<file path="src/rtl/fetch_seq_pkg.sv">
// Shared CPU definitions for the fetch sequencer: state encoding, output bundle
// and the text-segment base address used when tracking the PC.
package fetch_seq_pkg;

    typedef enum logic [2:0] {
        HOLD  = 3'd0,
        FETCH = 3'd1,
        WAIT  = 3'd2,
        EXEC  = 3'd3,
        HALT  = 3'd4
    } fetch_state_t;

    typedef struct packed {
        logic imem_rd;
        logic instr_valid;
        logic halted;
        logic busy;
    } fetch_out_t;

    localparam logic [31:0] TEXT_BASE_ADDR = 32'h0040_0000;
    localparam int          LAT_W          = 4;

    // Counter preload: the FETCH cycle itself accounts for one cycle of latency.
    function automatic logic [LAT_W-1:0] lat_load_val(input int lat);
        return LAT_W'(lat - 1);
    endfunction

    // Output strobes that belong to a state, registered alongside the state.
    function automatic fetch_out_t state_outputs(input fetch_state_t s);
        fetch_out_t o;
        o = '0;
        case (s)
            FETCH: begin
                o.imem_rd = 1'b1;
                o.busy    = 1'b1;
            end
            WAIT:  o.busy = 1'b1;
            EXEC: begin
                o.instr_valid = 1'b1;
                o.busy        = 1'b1;
            end
            HALT:  o.halted = 1'b1;
            default: o = '0;
        endcase
        return o;
    endfunction

endpackage

</file>
<file path="src/rtl/fetch_seq_lat_counter.sv">
// Loadable 4-bit down-counter for the instruction-memory read latency.
// o_zero reports the value being written this cycle, so the FSM can leave on time.
module lat_counter
    import fetch_seq_pkg::*;
(
    input  logic             clk,
    input  logic             rst,
    input  logic             i_load,
    input  logic [LAT_W-1:0] i_load_val,
    input  logic             i_dec,
    output logic             o_zero
);

    logic [LAT_W-1:0] r_count;
    logic [LAT_W-1:0] w_count_nxt;

    // Next count: load wins, decrement saturates at zero.
    always_comb begin
        w_count_nxt = r_count;
        if (i_load) begin
            w_count_nxt = i_load_val;
        end else if (i_dec && (r_count != 4'd0)) begin
            w_count_nxt = r_count - 4'd1;
        end else begin
            w_count_nxt = r_count;
        end
    end

    // Count register with synchronous active-low reset.
    always_ff @(posedge clk) begin
        if (!rst) begin
            r_count <= 4'd0;
        end else begin
            r_count <= w_count_nxt;
        end
    end

    assign o_zero = (w_count_nxt == 4'd0);

endmodule

</file>
<file path="src/rtl/fetch_seq.sv">
// Multi-cycle fetch sequencer: issues imem reads, waits out the latency, presents
// the instruction to decode, commits via pc_en, and handles load-hold and halt.
module fetch_seq
    import fetch_seq_pkg::*;
#(
    parameter int IMEM_LATENCY = 1,
    parameter int CNT_W        = 32
) (
    input  logic             clk,
    input  logic             rst,
    input  logic             hold,
    input  logic             stall_req,
    input  logic             halt_req,
    output logic             imem_rd,
    output logic             instr_valid,
    output logic             pc_en,
    output logic             halted,
    output logic             busy,
    output logic [CNT_W-1:0] retired
);

    localparam logic [LAT_W-1:0] LAT_LOAD = lat_load_val(IMEM_LATENCY);

    fetch_state_t     r_state;
    fetch_out_t       r_out;
    logic [CNT_W-1:0] r_retired;
    logic             w_cnt_load;
    logic             w_cnt_dec;
    logic             w_cnt_zero;

    assign w_cnt_load = (r_state == FETCH);
    assign w_cnt_dec  = (r_state == WAIT);

    lat_counter u_lat_counter (
        .clk        (clk),
        .rst        (rst),
        .i_load     (w_cnt_load),
        .i_load_val (LAT_LOAD),
        .i_dec      (w_cnt_dec),
        .o_zero     (w_cnt_zero)
    );

    // Sequencer FSM; strobes are registered together with the state they belong to.
    always_ff @(posedge clk) begin
        if (!rst) begin
            r_state   <= HOLD;
            r_out     <= state_outputs(HOLD);
            r_retired <= '0;
        end else begin
            case (r_state)
                HOLD: begin
                    if (!hold) begin
                        r_state <= FETCH;
                        r_out   <= state_outputs(FETCH);
                    end
                end
                FETCH: begin
                    if (w_cnt_zero) begin
                        r_state <= EXEC;
                        r_out   <= state_outputs(EXEC);
                    end else begin
                        r_state <= WAIT;
                        r_out   <= state_outputs(WAIT);
                    end
                end
                WAIT: begin
                    if (w_cnt_zero) begin
                        r_state <= EXEC;
                        r_out   <= state_outputs(EXEC);
                    end
                end
                EXEC: begin
                    // A stall freezes commit; halt/hold only matter on the commit cycle.
                    if (!stall_req) begin
                        r_retired <= r_retired + CNT_W'(1);
                        if (halt_req) begin
                            r_state <= HALT;
                            r_out   <= state_outputs(HALT);
                        end else if (hold) begin
                            r_state <= HOLD;
                            r_out   <= state_outputs(HOLD);
                        end else begin
                            r_state <= FETCH;
                            r_out   <= state_outputs(FETCH);
                        end
                    end
                end
                HALT: begin
                    r_state <= HALT;
                    r_out   <= state_outputs(HALT);
                end
                default: begin
                    r_state <= HOLD;
                    r_out   <= state_outputs(HOLD);
                end
            endcase
        end
    end

    assign imem_rd     = r_out.imem_rd;
    assign instr_valid = r_out.instr_valid;
    assign halted      = r_out.halted;
    assign busy        = r_out.busy;
    assign pc_en       = r_out.instr_valid & ~stall_req;
    assign retired     = r_retired;

endmodule
</file>
<file path="config.mk">
export PLATFORM = asap7
export DESIGN_NAME = fetch_seq
export DESIGN_NICKNAME = d
export VERILOG_FILES = /design/src/rtl/fetch_seq_pkg.sv /design/src/rtl/fetch_seq_lat_counter.sv /design/src/rtl/fetch_seq.sv
export SDC_FILE = /design/constraint.sdc
export NUM_CORES = 1
export LEC_CHECK = 0
export BUFFER_PORTS_ARGS = -buffer_cell BUFx4_ASAP7_75t_R
export CAP_MARGIN = 20
export CORE_AREA = 1 1 8.6 8.8
export CORNER = BC
export DETAILED_ROUTE_END_ITERATION = 8
export DIE_AREA = 0 0 9.6 9.8
export HOLD_SLACK_MARGIN = 12.0
export PLACE_DENSITY = 0.83
export SYNTH_ARGS = -nofsm -noshare
export SYNTH_HDL_FRONTEND = slang
export SYNTH_HIERARCHICAL = 1
export SYNTH_MINIMUM_KEEP_SIZE = 0
export SYNTH_SLANG_ARGS = --single-unit
</file>
<file path="constraint.sdc">
# times in ps, capacitances in fF
create_clock -name clk -period 750 [get_ports clk]
set_clock_uncertainty 20 [all_clocks]
set_input_delay 37.5 -clock clk [delete_from_list [all_inputs] [get_ports clk]]
set_output_delay 37.5 -clock clk [all_outputs]
set_load 0.5 [all_outputs]
</file>
Word level (Yosys, flattened, before mapping). Cells that the tools add are included. W data, S select, Z words.

Flip-flop bits (word level): 43. Bits of input ports: 5. Output and inout port bits: 37. Logic and storage cells: 40.

Add/subtract/negate cells: 2. Equal/unequal tests: 7. Muxes and demuxes: 16. Bitwise gates (word level): 2. Reductions and logical operators: 6.

Operators with widths (number): $add A32 B1 Y32 const B (1); $mux W4 (7); $pmux W4 S5 (1); $mux W3 (5); $pmux W3 S5 (1); $eq A3 B2 Y1 const B (2); $ne A2 B2 Y1 const B (3); $logic_not A4 Y1 (1); $reduce_bool A4 Y1 (1); $sub A4 B1 Y4 const B (1); $eq A3 B1 Y1 const B (1); $eq A3 B3 Y1 const B (1); $logic_not A3 Y1 (1); $reduce_and A3 Y1 (1); $mux W1 (2); $reduce_and A2 Y1 (1); $and A1 B1 Y1 (1); $logic_and A1 B1 Y1 (1); $not A1 Y1 (1).

Logic depth before layout (Yosys ltp). Gate-level depths: netlist of run 1.

Word-level depth: 7. Mapped depth: 12. Gate-level depth less buffers: 10.

By module. The synthesis of run 1 kept the hierarchy.

By module, submodules not included: fetch_seq (instances 1, cells an instance 240, area an instance 29.160 µm², seq. area each 11.081 µm²); lat_counter (instances 1, cells an instance 35, area an instance 4.068 µm², seq. area each 1.166 µm²).

Worst setup path before layout of run 1. OpenSTA, ideal clock, no wires.

Path type: register -> register. Start point: reg r_state[0]. End point: reg r_out (netlist bit busy). Library setup time: 7.3 ps. Arrival: 258.1 ps. Data required time: 722.7 ps. Slack: 464.6 ps. Stages on the path, launching flop included: 13. Buffers on the path: 2. Clock period less this slack: 285.4 ps. Cell sequence: DFFHQNx1 BUFx2 INVx1 AND3x1 BUFx6f OR3x1 OA21x2 AND2x2 AND4x2 NOR2x1 OA21x2 OR4x1 OA21x2.

Elaborated cells between the ends (all ways): 14. Classes of those cells: eq/ne (7); mux (3); reduce/logical (4).

RTL lines: start, declared (RTL line fetch_seq.sv:24) `fetch_state_t r_state;`; start signal, assigned (RTL line fetch_seq.sv:46) `r_state <= HOLD;`; start signal, assigned (RTL line fetch_seq.sv:53) `r_state <= FETCH;`; start signal, assigned (RTL line fetch_seq.sv:59) `r_state <= EXEC;`; $eq A3 B1 Y1 (RTL line fetch_seq.sv:31) `assign w_cnt_load = (r_state == FETCH);`; named net w_cnt_load (RTL line fetch_seq.sv:27) `logic w_cnt_load;`; $mux W4 (RTL line fetch_seq_lat_counter.sv:20) `if (i_load) begin`; $logic_not A4 Y1 (RTL line fetch_seq_lat_counter.sv:38) `assign o_zero = (w_count_nxt == 4'd0);`; named net w_cnt_zero (RTL line fetch_seq.sv:29) `logic w_cnt_zero;`; $ne A2 B2 Y1 (no line); $reduce_and A3 Y1 (no line); end signal, assigned (RTL line fetch_seq.sv:47) `r_out <= state_outputs(HOLD);`; end signal, assigned (RTL line fetch_seq.sv:54) `r_out <= state_outputs(FETCH);`; end signal, assigned (RTL line fetch_seq.sv:60) `r_out <= state_outputs(EXEC);`; end, declared (RTL line fetch_seq.sv:25) `fetch_out_t r_out;`.

The timed path passes the listed nets, and every way through them passes these cells. A chain may end at the register's enable or synchronous reset.

Worst setup path in the final report of run 1.
Start point: reg r_state[0]. End point: reg r_out (netlist bit imem_rd).

The elaborated chain is that of the path after synthesis.

==> summary.txt, run 1 <==
GRT
  – Congestion Overflow GR: 0
  – Vias in the first global route: 2311
  – Total track usage: 0.0775
  – Largest net degree at the start of global routing: 38
  – Global-route wire length before repair: 959 µm

Power and ir drop
  – Pint: 0.151 mW
  – Portion of total power attributed to sequential cells: 0.466
  – Switching Share: 0.291
  – Leak: 25.9 nW
  – Psw: 0.0622 mW
  – VDD IR max: 0.000984 V
  – Clock Power Share: 0.265
  – Gate power share: 0.269
  – PD cells: 5430 nW/µm²

Clocking
  – Num CTS Buffers: 5
  – CTS tree: done
  – Post-CTS Setup Repair Bufs: 0
  – Root Buffer: BUFx2
  – Clock sinks: 42
  – Clock tree buffer depth: 2
  – Worst-Skew Late Latency: 41 ps
  – H-tree levels: 2
  – Resize count post-CTS: 0
  – Worst-path clk slew: 30 ps
  – Hold buffers post-CTS: 3

Critical path
  – R2R Path Start: r_state[0]
  – Crit. End Element: register
  – CP required: 771 ps
  – Type of origin of the critical path: register
  – CP arrival: 337 ps
  – CP startpoint: r_state[0]
  – Worst-path fanout max: 12
  – R2r setup slk: 434 ps
  – Crit path kind: register to register
  – Critical R2R Capture: imem_rd
  – R2R cell count: 10

Detailed routing
  – Vias: 2418
  – Antenna Nets Post-Route: 0
  – Drt wl/cell: 1.49 µm
  – Post-route DRC: 0
  – Iteration-0 DRC Markers: 25
  – DR vias/cell: 6.47
  – Final WL: 558 µm
  – Detailed-router iteration count before antenna repair: 4

STA
  – Tmin final: 316 ps
  – Unrepaired setup endpoints after global routing: false
  – Fmax: 3160 MHz
  – Final Hold Vio Count: 0
  – Slew at the pin with the worst max-slew slack: 82.9 ps
  – Final setup violation count: 0
  – Slew headroom: 0.741
  – Setup TNS: 0 ps
  – Tcrit/Tclk final: 0.421
  – Slew Viols, Final: 0

Yosys
  – Sequential cell area fraction in the yosys report: 0.369
  – Number of distinct library cells after synthesis: 32
  – Asr flop ratio synth: 0
  – Flops & latches, synth: 42
  – Cells after Synth: 275
  – Synth Cell Area: 33.2 µm²
  – Main flop type after synthesis: DFFHQNx1
  – Syn Area/Cell: 0.121 µm²
  – YS warnings: 33

Floorplan
  – I/O pin count: 42
  – Die Span Y: 9.80 µm
  – Starting Density: 0.581
  – Core Footprint: 57.2 µm²
  – Cell row count: 28
  – Die Area: 94.1 µm²
  – DIE WIDTH: 9.60 µm

Cells and area
  – # fillers: 324
  – Final nets: 322
  – Most frequent cells in the layout: 45 x INVx1, 42 x DFFHQNx1, 41 x BUFx4
  – Area growth syn-to-layout: 18.3%
  – Reg area: 12.2 µm²
  – Share of cells above drive strength 1: 0.355
  – Most common cell after layout, fill and taps aside: INVx1
  – Final core utilization: 0.688
  – Multi-input gate area: 17.8 µm²
  – Ant diodes: 0

Run status
  – Status: complete, no violations

Worst hold path
  – Worst Hold End: r_state[1]
  – Hold Startpoint: stall_req
  – Worst Hold Class: input pin to register
  – Hold Path Stages: 3

Placement
  – IO buf count: 41
  – Detailed Place HPWL: 427 µm
  – GPL Wtd Cong: 0.530

Run
  – Max-Cap Viols: 0
==> how the worst max path moves through the flow <==
stage | slack [ps] | end | cells past startpoint
global placement | 437 | busy | 10
global route | 426 | imem_rd | 10
finish | 434 | imem_rd | 10
detailed placement | 434 | busy | 10
CTS | 435 | imem_rd | 10
floorplan | 465 | busy | 12
==> power by group through the flow <==
stage / clock network (mW) / registers, mW / logic (mW)
final: 0.0565 / 0.0994 / 0.0574
after floorplan: 0 / 0.0995 / 0.0542
after detailed placement: 0 / 0.103 / 0.0568
after global routing: 0.0597 / 0.0999 / 0.0597
after CTS: 0.0571 / 0.0994 / 0.0573
after global placement: 0 / 0.103 / 0.0564
==> registers in the layout, summed over array words and instances (netlist names) <==
name and count:
retired 32, u_lat_counter/r_count 4, r_state 3, busy 1, imem_rd 1, instr_valid 1
==> synthesized netlist by cell type, drive strengths merged (2+ instances only) <==
cell | number | area [µm²]
AND2 | 18 | 1.57
AND3 | 22 | 1.97
AND4 | 5 | 0.525
AO22 | 2 | 0.262
AOI21 | 6 | 0.700
BUF | 13 | 1.05
DFFHQN | 42 | 12.2
INV | 47 | 2.13
NAND2 | 9 | 0.787
NOR2 | 6 | 0.525
OA21 | 11 | 1.12
OA211 | 2 | 0.233
OAI21 | 13 | 1.52
OR2 | 7 | 0.612
OR3 | 30 | 2.67
OR4 | 14 | 1.44
OR5 | 10 | 1.17
XNOR2 | 12 | 1.92
==> worst max-delay path, stage by stage (launching register included) <==
cell      delay, ps
DFFHQNx1         59
INVx1            26
AND3x1           53
OR3x1            22
OA21x2           18
AND2x2           14
AND4x2           32
NOR2x1           11
OA21x2           20
OA211x2          22
OA21x2           17
==> metal layers <==
metal | up-vias | routed length, µm | track usage
M7 | - | 0 | 0
M1 | 1014 | - | -
M3 | 115 | 281 | 0.159
M5 | 0 | 19 | 0.0285
M6 | 0 | 0 | 0
M2 | 1258 | 211 | 0.160
M4 | 31 | 46 | 0.0300
==> through the flow <==
stage | worst slack (ps) | total power [mW] | hold WS (ps) | instances | cell area, µm²
after detailed placement | 434 | 0.160 | 28.4 | 363 | 38.2
after CTS | 435 | 0.214 | 13.0 | 374 | 39.3
after global routing | 426 | 0.219 | 12.0 | 374 | 39.3
after floorplan | 465 | 0.154 | 20.4 | 279 | 33.4
after global placement | 437 | 0.159 | 28.0 | 363 | 38.2
final | 434 | 0.213 | 13.8 | 374 | 39.3
==> logic make-up (layout without fill, tap and decap cells) <==
group                     Yosys count  count (layout)  share of synthesized area
AOI/OAI and AO/OA                  38              38                      0.134
and+or+nand+nor                   122             122                      0.343
buffers and inverters              60              99                     0.0957
DFF                                42              42                      0.369
xor gates and xnor gates           12              12                     0.0579
other                               1               5                    0.00132
==> area by class of cell <==
class / count / share of cell area
Tie cell: 5 / 0.00557
Inverter: 47 / 0.0542
Timing Repair Buffer: 44 / 0.112
Clock inverter: 1 / 0.00186
Multi-Input combinational cell: 172 / 0.452
Tap cell: 56 / 0.0416
Clock buffer: 7 / 0.0212
Sequential cell: 42 / 0.312
No activity file was read; power rests on OpenSTA's default activity.
==> inputs of run 2 (changes only) <==
- CORE_AREA: 1 1 8.6 8.8 -> 1 1 8.8 9
- DIE_AREA: 0 0 9.6 9.8 -> 0 0 9.8 10
- PLACE_DENSITY: 0.83 -> 0.8
- clock period: 750 -> 300 ps (I/O delays scaled with it)
==> summary.txt, run 2 (same netlist as run 1, synthesis figures left out) <==
Floorplan
  – Die Area: 98.0 µm² (+4.2%)
  – I/O pin count: 42 (unchanged)
  – Core Footprint: 60.5 µm² (+5.8%)
  – Cell row count: 29 (+3.6%)
  – DIE WIDTH: 9.80 µm (+2.1%)
  – Starting Density: 0.550 (-0.0318)
  – Die Span Y: 10 µm (+2.0%)

Clocking
  – CTS tree: done
  – Post-CTS Setup Repair Bufs: 0 (unchanged)
  – Worst-Skew Late Latency: 39 ps (-2 ps)
  – Hold buffers post-CTS: 12 (+9)
  – Root Buffer: BUFx2
  – Clock sinks: 42 (unchanged)
  – Clock tree buffer depth: 2 (unchanged)
  – H-tree levels: 2 (unchanged)
  – Num CTS Buffers: 5 (unchanged)
  – Resize count post-CTS: 0 (unchanged)
  – Worst-path clk slew: 27 ps (-2 ps)

Cells and area
  – Final nets: 341 (+5.9%)
  – Most common cell after layout, fill and taps aside: INVx1
  – Most frequent cells in the layout: 45 x INVx1, 42 x DFFHQNx1, 41 x BUFx4
  – Share of cells above drive strength 1: 0.390 (+0.0345)
  – Final core utilization: 0.670 (-0.0171)
  – Ant diodes: 0 (unchanged)
  – Largest register FFs: 32 (unchanged)
  – Fin cells: 394 (+5.3%)
  – Area growth syn-to-layout: 22.0%

STA
  – WHS: 14.5 ps (+0.716 ps)
  – Final setup violation count: 0 (unchanged)
  – Fmax: 3560 MHz (+13%)
  – Tmin final: 281 ps (-35.1 ps)
  – Slew headroom: 0.716 (-0.0246)
  – Unrepaired setup endpoints after global routing: false
  – Final Hold Vio Count: 0 (unchanged)
  – Tcrit/Tclk final: 0.937 (+0.515)
  – Slew Viols, Final: 0 (unchanged)
  – Slew at the pin with the worst max-slew slack: 90.7 ps (+7.87 ps)
  – Setup TNS: 0 ps (unchanged)
  – Fin worst setup slack: 19.0 ps (-415 ps)

Placement
  – Place WS: 25.9 ps (-408 ps)
  – GPL Wtd Cong: 0.546 (+3.1%)
  – Detailed Place HPWL: 454 µm (+6.3%)
  – Placed insts: 375 (+3.3%)
  – IO buf count: 41 (unchanged)

Critical path
  – Worst-path fanout max: 7 (-5)
  – Type of origin of the critical path: register
  – CP arrival: 295 ps (-42 ps)
  – Crit. End Element: register
  – CP required: 314 ps (-457 ps)
  – Crit path kind: register to register

Detailed routing
  – M3 wire len: 297 µm (+5.7%)
  – Post-route DRC: 0 (unchanged)
  – Drt wl/cell: 1.57 µm (+5.1%)
  – Wire length on M2: 250 µm (+18%)
  – Iteration-0 DRC Markers: 34 (+36%)
  – Final WL: 618 µm (+11%)
  – WL M4: 50 µm (+8.7%)
  – DR vias/cell: 6.61 (+2.2%)
  – Detailed-router iteration count before antenna repair: 2 (-2)
  – Vias: 2603 (+7.7%)
  – Antenna Nets Post-Route: 0 (unchanged)

Worst hold path
  – Worst Hold Class: input pin to register

GRT
  – Largest net degree at the start of global routing: 36 (-5.3%)
  – Total track usage: 0.0795 (+0.00204)
  – Congestion Overflow GR: 0 (unchanged)
  – Vias in the first global route: 2443 (+5.7%)
  – Global-route wire length before repair: 1.04 mm (+8.3%)

Power and ir drop
  – VDD IR max: 0.00352 V (+260%)
  – PD cells: 12500 nW/µm² (+130%)
  – Leak: 27.2 nW (+5.1%)

Run
  – Max-Cap Viols: 0 (unchanged)

Run status
  – Status: complete, no violations
-- run 2: cell count changes in the layout (fill, tap and decap cells not counted) --
cell / previous run / this run
BUFx4f: 0 / 1
BUFx2: 8 / 17
BUFx3: 0 / 10
BUFx12: 2 / 0
-- run 2: area by class of cell --
class / instances / area, µm²
fill: 335 / 19.9
timing repair buffer: 63 / 5.93
clock inverter: 1 / 0.0729
tie: 5 / 0.219
sequential: 42 / 12.2
inverter: 47 / 2.13
multi-input combinational: 172 / 17.8
clock buffer: 6 / 0.481
tap: 58 / 1.69
-- run 2: final timing paths --
path | end | slack (ps) | from | cells past startpoint
setup / recovery | r_state[0] | 19 | r_state[0] | 11
setup reg to reg | r_state[0] | 19 | r_state[0] | 11
hold / removal | r_state[2] | 14 | halt_req | 5
hold reg to reg | retired[3] | 29 | retired[3] | 2
-- run 2: report_power, final --
part / internal [mW] / switching [mW]
clock: 0.0326 / 0.0689
combinational: 0.0860 / 0.0782
sequential: 0.233 / 0.00954
-- run 2: worst max-delay path: stages, from the launching register on --
cell and delay (ps):
DFFHQNx1 42, INVx1 18, AND3x1 39, OR3x1 19, OA21x2 18, AND2x2 14
AND4x2 31, AND2x2 17, OA21x2 14, OA21x2 15, OA21x2 15, BUFx2 12
-- run 2: through the flow --
stage | instance area, µm² | total power [mW]
CTS | 40.5 | 0.507
global placement | 39.1 | 0.406
detailed placement | 39.1 | 0.407
finish | 40.5 | 0.508
floorplan | 33.4 | 0.384
global route | 40.5 | 0.522
-- run 2: per-layer routing --
metal,share of wire,GRT usage,vias up
M7,0,0,-
M6,0,0,0
M5,0.034,0.0271,0
M4,0.081,0.0218,25
M3,0.48,0.154,151
M2,0.40,0.184,1376
M1,-,-,1051
==> inputs of run 3 (changes only) <==
- ABC_AREA: unset -> 1
- CORE_AREA: 1 1 8.8 9 -> 1 1 9.6 9.8
- DIE_AREA: 0 0 9.8 10 -> 0 0 10.6 10.8
- PLACE_DENSITY: 0.8 -> 0.82
- REMOVE_ABC_BUFFERS: unset -> 1
==> summary.txt, run 3 <==
Clocking
  – Root Buffer: BUFx2
  – Num CTS Buffers: 5 (unchanged)
  – Worst-Skew Late Latency: 41 ps (+2 ps)
  – Clock sinks: 42 (unchanged)
  – H-tree levels: 2 (unchanged)
  – Post-CTS Setup Repair Bufs: 0 (unchanged)
  – Resize count post-CTS: 0 (unchanged)
  – CTS tree: done
  – Clock tree buffer depth: 2 (unchanged)
  – Hold buffers post-CTS: 12 (unchanged)
  – Worst-path clk slew: 26 ps (about the same)

Floorplan
  – Die Area: 114 µm² (+17%)
  – Cell row count: 32 (+10%)
  – I/O pin count: 42 (unchanged)
  – Core Footprint: 73.7 µm² (+22%)
  – Starting Density: 0.578 (+0.0284)
  – Die Span Y: 10.8 µm (+8.0%)
  – DIE WIDTH: 10.6 µm (+8.2%)

STA
  – Slew Viols, Final: 0 (unchanged)
  – Setup TNS: 0 ps (unchanged)
  – Final setup violation count: 0 (unchanged)
  – Tcrit/Tclk final: 0.963 (+0.0267)
  – Slew headroom: 0.641 (-0.0750)
  – Unrepaired setup endpoints after global routing: false
  – Slew at the pin with the worst max-slew slack: 115 ps (+24.0 ps)
  – Fmax: 3460 MHz (-2.8%)
  – Final Hold Vio Count: 0 (unchanged)
  – Tmin final: 289 ps (+8.02 ps)

Yosys
  – Main flop type after synthesis: DFFHQNx1
  – Cells after Synth: 370 (+35%)
  – Asr flop ratio synth: 0 (unchanged)
  – Sequential cell area fraction in the yosys report: 0.287 (-0.0811)
  – Most frequent cell after synthesis: NOR2x1
  – Synth top cells by count: 69 x NOR2x1, 61 x INVx1, 61 x NAND2x1, 42 x DFFHQNx1, 19 x OAI21x1
  – Syn Area/Cell: 0.115 µm² (-4.7%)
  – Synth Cell Area: 42.6 µm² (+28%)
  – Flops & latches, synth: 42 (unchanged)
  – Area contributors post-synth: DFFHQNx1 29%, NOR2x1 14%, NAND2x1 13%
  – Yosys top cell area share: 0.287 (-0.0811)
  – YS warnings: 33 (unchanged)
  – Biggest area consumer among synthesized cells: DFFHQNx1
  – Number of distinct library cells after synthesis: 30 (-6.3%)

Cells and area
  – Most frequent cells in the layout: 69 x NOR2x1, 61 x INVx1, 61 x NAND2x1
  – Ant diodes: 0 (unchanged)
  – Largest register FFs: 32 (unchanged)
  – # fillers: 439 (+31%)
  – Final core utilization: 0.677 (+0.00646)
  – Area growth syn-to-layout: 17.1%
  – Final nets: 432 (+27%)
  – Final instance area: 49.9 µm² (+23%)
  – Most common cell after layout, fill and taps aside: NOR2x1
  – Share of cells above drive strength 1: 0.259 (-0.131)

Worst hold path
  – Hold Path Stages: 5 (unchanged)
  – Hold Startpoint: stall_req
  – Worst Hold Class: input pin to register
  – Worst Hold End: retired[5]

GRT
  – Global-route wire length before repair: 1.30 mm (+25%)
  – Vias in the first global route: 2953 (+21%)
  – Largest net degree at the start of global routing: 21 (-42%)
  – Total track usage: 0.0884 (+0.00886)
  – Congestion Overflow GR: 0 (unchanged)

Placement
  – Area post-placement: 48.2 µm² (+23%)
  – GPL Wtd Cong: 0.533 (-2.4%)
  – IO buf count: 41 (unchanged)
  – Detailed Place HPWL: 604 µm (+33%)

Critical path
  – CP required: 309 ps (-5 ps)
  – Crit path max-delay cell type: DFFHQNx1
  – Crit. End Element: register
  – Type of origin of the critical path: register
  – Worst-path cell chain: INVx2 -> NAND2x1 -> NOR2x1 -> NOR2x1 -> AND2x2 -> NOR2x2 -> NAND2x2 -> NOR2x2 -> OR4x1 -> NAND2x1 -> BUFx3 -> OAI21x1 -> AOI21x1
  – Worst-path fanout max: 8 (+1)
  – R2R cell count: 13 (+2)
  – Slowest stage delay, CP: 50 ps (+8 ps)
  – R2R Path Start: r_state[0]
  – Crit path kind: register to register
  – Critical R2R Capture: instr_valid
  – CP arrival: 298 ps (+3 ps)
  – R2r setup slk: 11 ps (-8 ps)

Run
  – Max-Cap Viols: 0 (unchanged)

Power and ir drop
  – Leak: 28.9 nW (+6.3%)
  – PD cells: 12900 nW/µm² (+2.9%)
  – VDD IR max: 0.00362 V (+3.1%)

Detailed routing
  – DR vias/cell: 6.02 (-8.8%)
  – Antenna Nets Post-Route: 0 (unchanged)
  – Iteration-0 DRC Markers: 42 (+24%)
  – Detailed-router iteration count before antenna repair: 3 (+1)
  – Vias: 2964 (+14%)
  – Final WL: 770 µm (+25%)
  – Post-route DRC: 0 (unchanged)
  – Drt wl/cell: 1.57 µm (-0.22%)

Run status
  – Status: complete, no violations
run 3: final cells by class:
cell class	count	area [µm²]	area share
Multi-Input combinational cell	253	26.6	0.532
Timing Repair Buffer	57	5.41	0.108
Clock buffer	8	0.787	0.0158
Sequential cell	42	12.2	0.245
Tie cell	4	0.175	0.00351
Tap cell	64	1.87	0.0374
Inverter	64	2.84	0.0570
run 3: worst max-delay path: cells and delay by family, from the launching register on:
family / cells / cell delay (ps)
flops: 1 / 50
buf+inv: 2 / 31
compound gates: 2 / 17
simple gates: 9 / 157
run 3: kinds of logic (layout without fill, tap and decap cells):
group	count (synthesis)	in the layout	synth area share
and+or+nand+nor	201	201	0.483
buffers and inverters	74	129	0.0880
AOI/OAI and AO/OA	52	52	0.140
DFF	42	42	0.287
other	1	4	0.00103
run 3: per-stage QoR:
step | cells | worst slack, ps | power (mW) | hold WS [ps]
3_5_place_dp | 472 | 13.1 | 0.522 | 24.6
4_1_cts | 492 | 12.6 | 0.645 | 14.3
5_1_grt | 492 | 1.52 | 0.662 | 14.2
2_1_floorplan | 363 | -3.56 | 0.471 | -6.25
3_3_place_gp | 472 | 18.9 | 0.519 | 24.3
6_report | 492 | 11.0 | 0.643 | 16.0
run 3: metal layers:
layer,track usage,vias up,wire length (µm)
M1,-,1242,-
M7,0,-,0
M6,0,0,0
M4,0.0225,34,50
M2,0.180,1558,286
M5,0.0276,0,28
M3,0.197,130,403
run 3: report_power, final:
part,total (mW),switching [mW],leakage (nW),internal [mW]
Clock,0.127,0.0693,0.576,0.0574
Combinational,0.254,0.152,21.5,0.102
Sequential,0.263,0.0177,6.91,0.245
run 3: worst max-delay path by stage:
| stage | startpoint | to | slack, ps |
|---|---|---|---|
| 2_1_floorplan | r_state[1] | imem_rd | -4 |
| 3_3_place_gp | r_state[0] | r_state[0] | 19 |
| 3_5_place_dp | r_state[0] | imem_rd | 13 |
| 4_1_cts | r_state[0] | busy | 13 |
| 5_1_grt | r_state[0] | instr_valid | 2 |
| 6_report | r_state[0] | instr_valid | 11 |
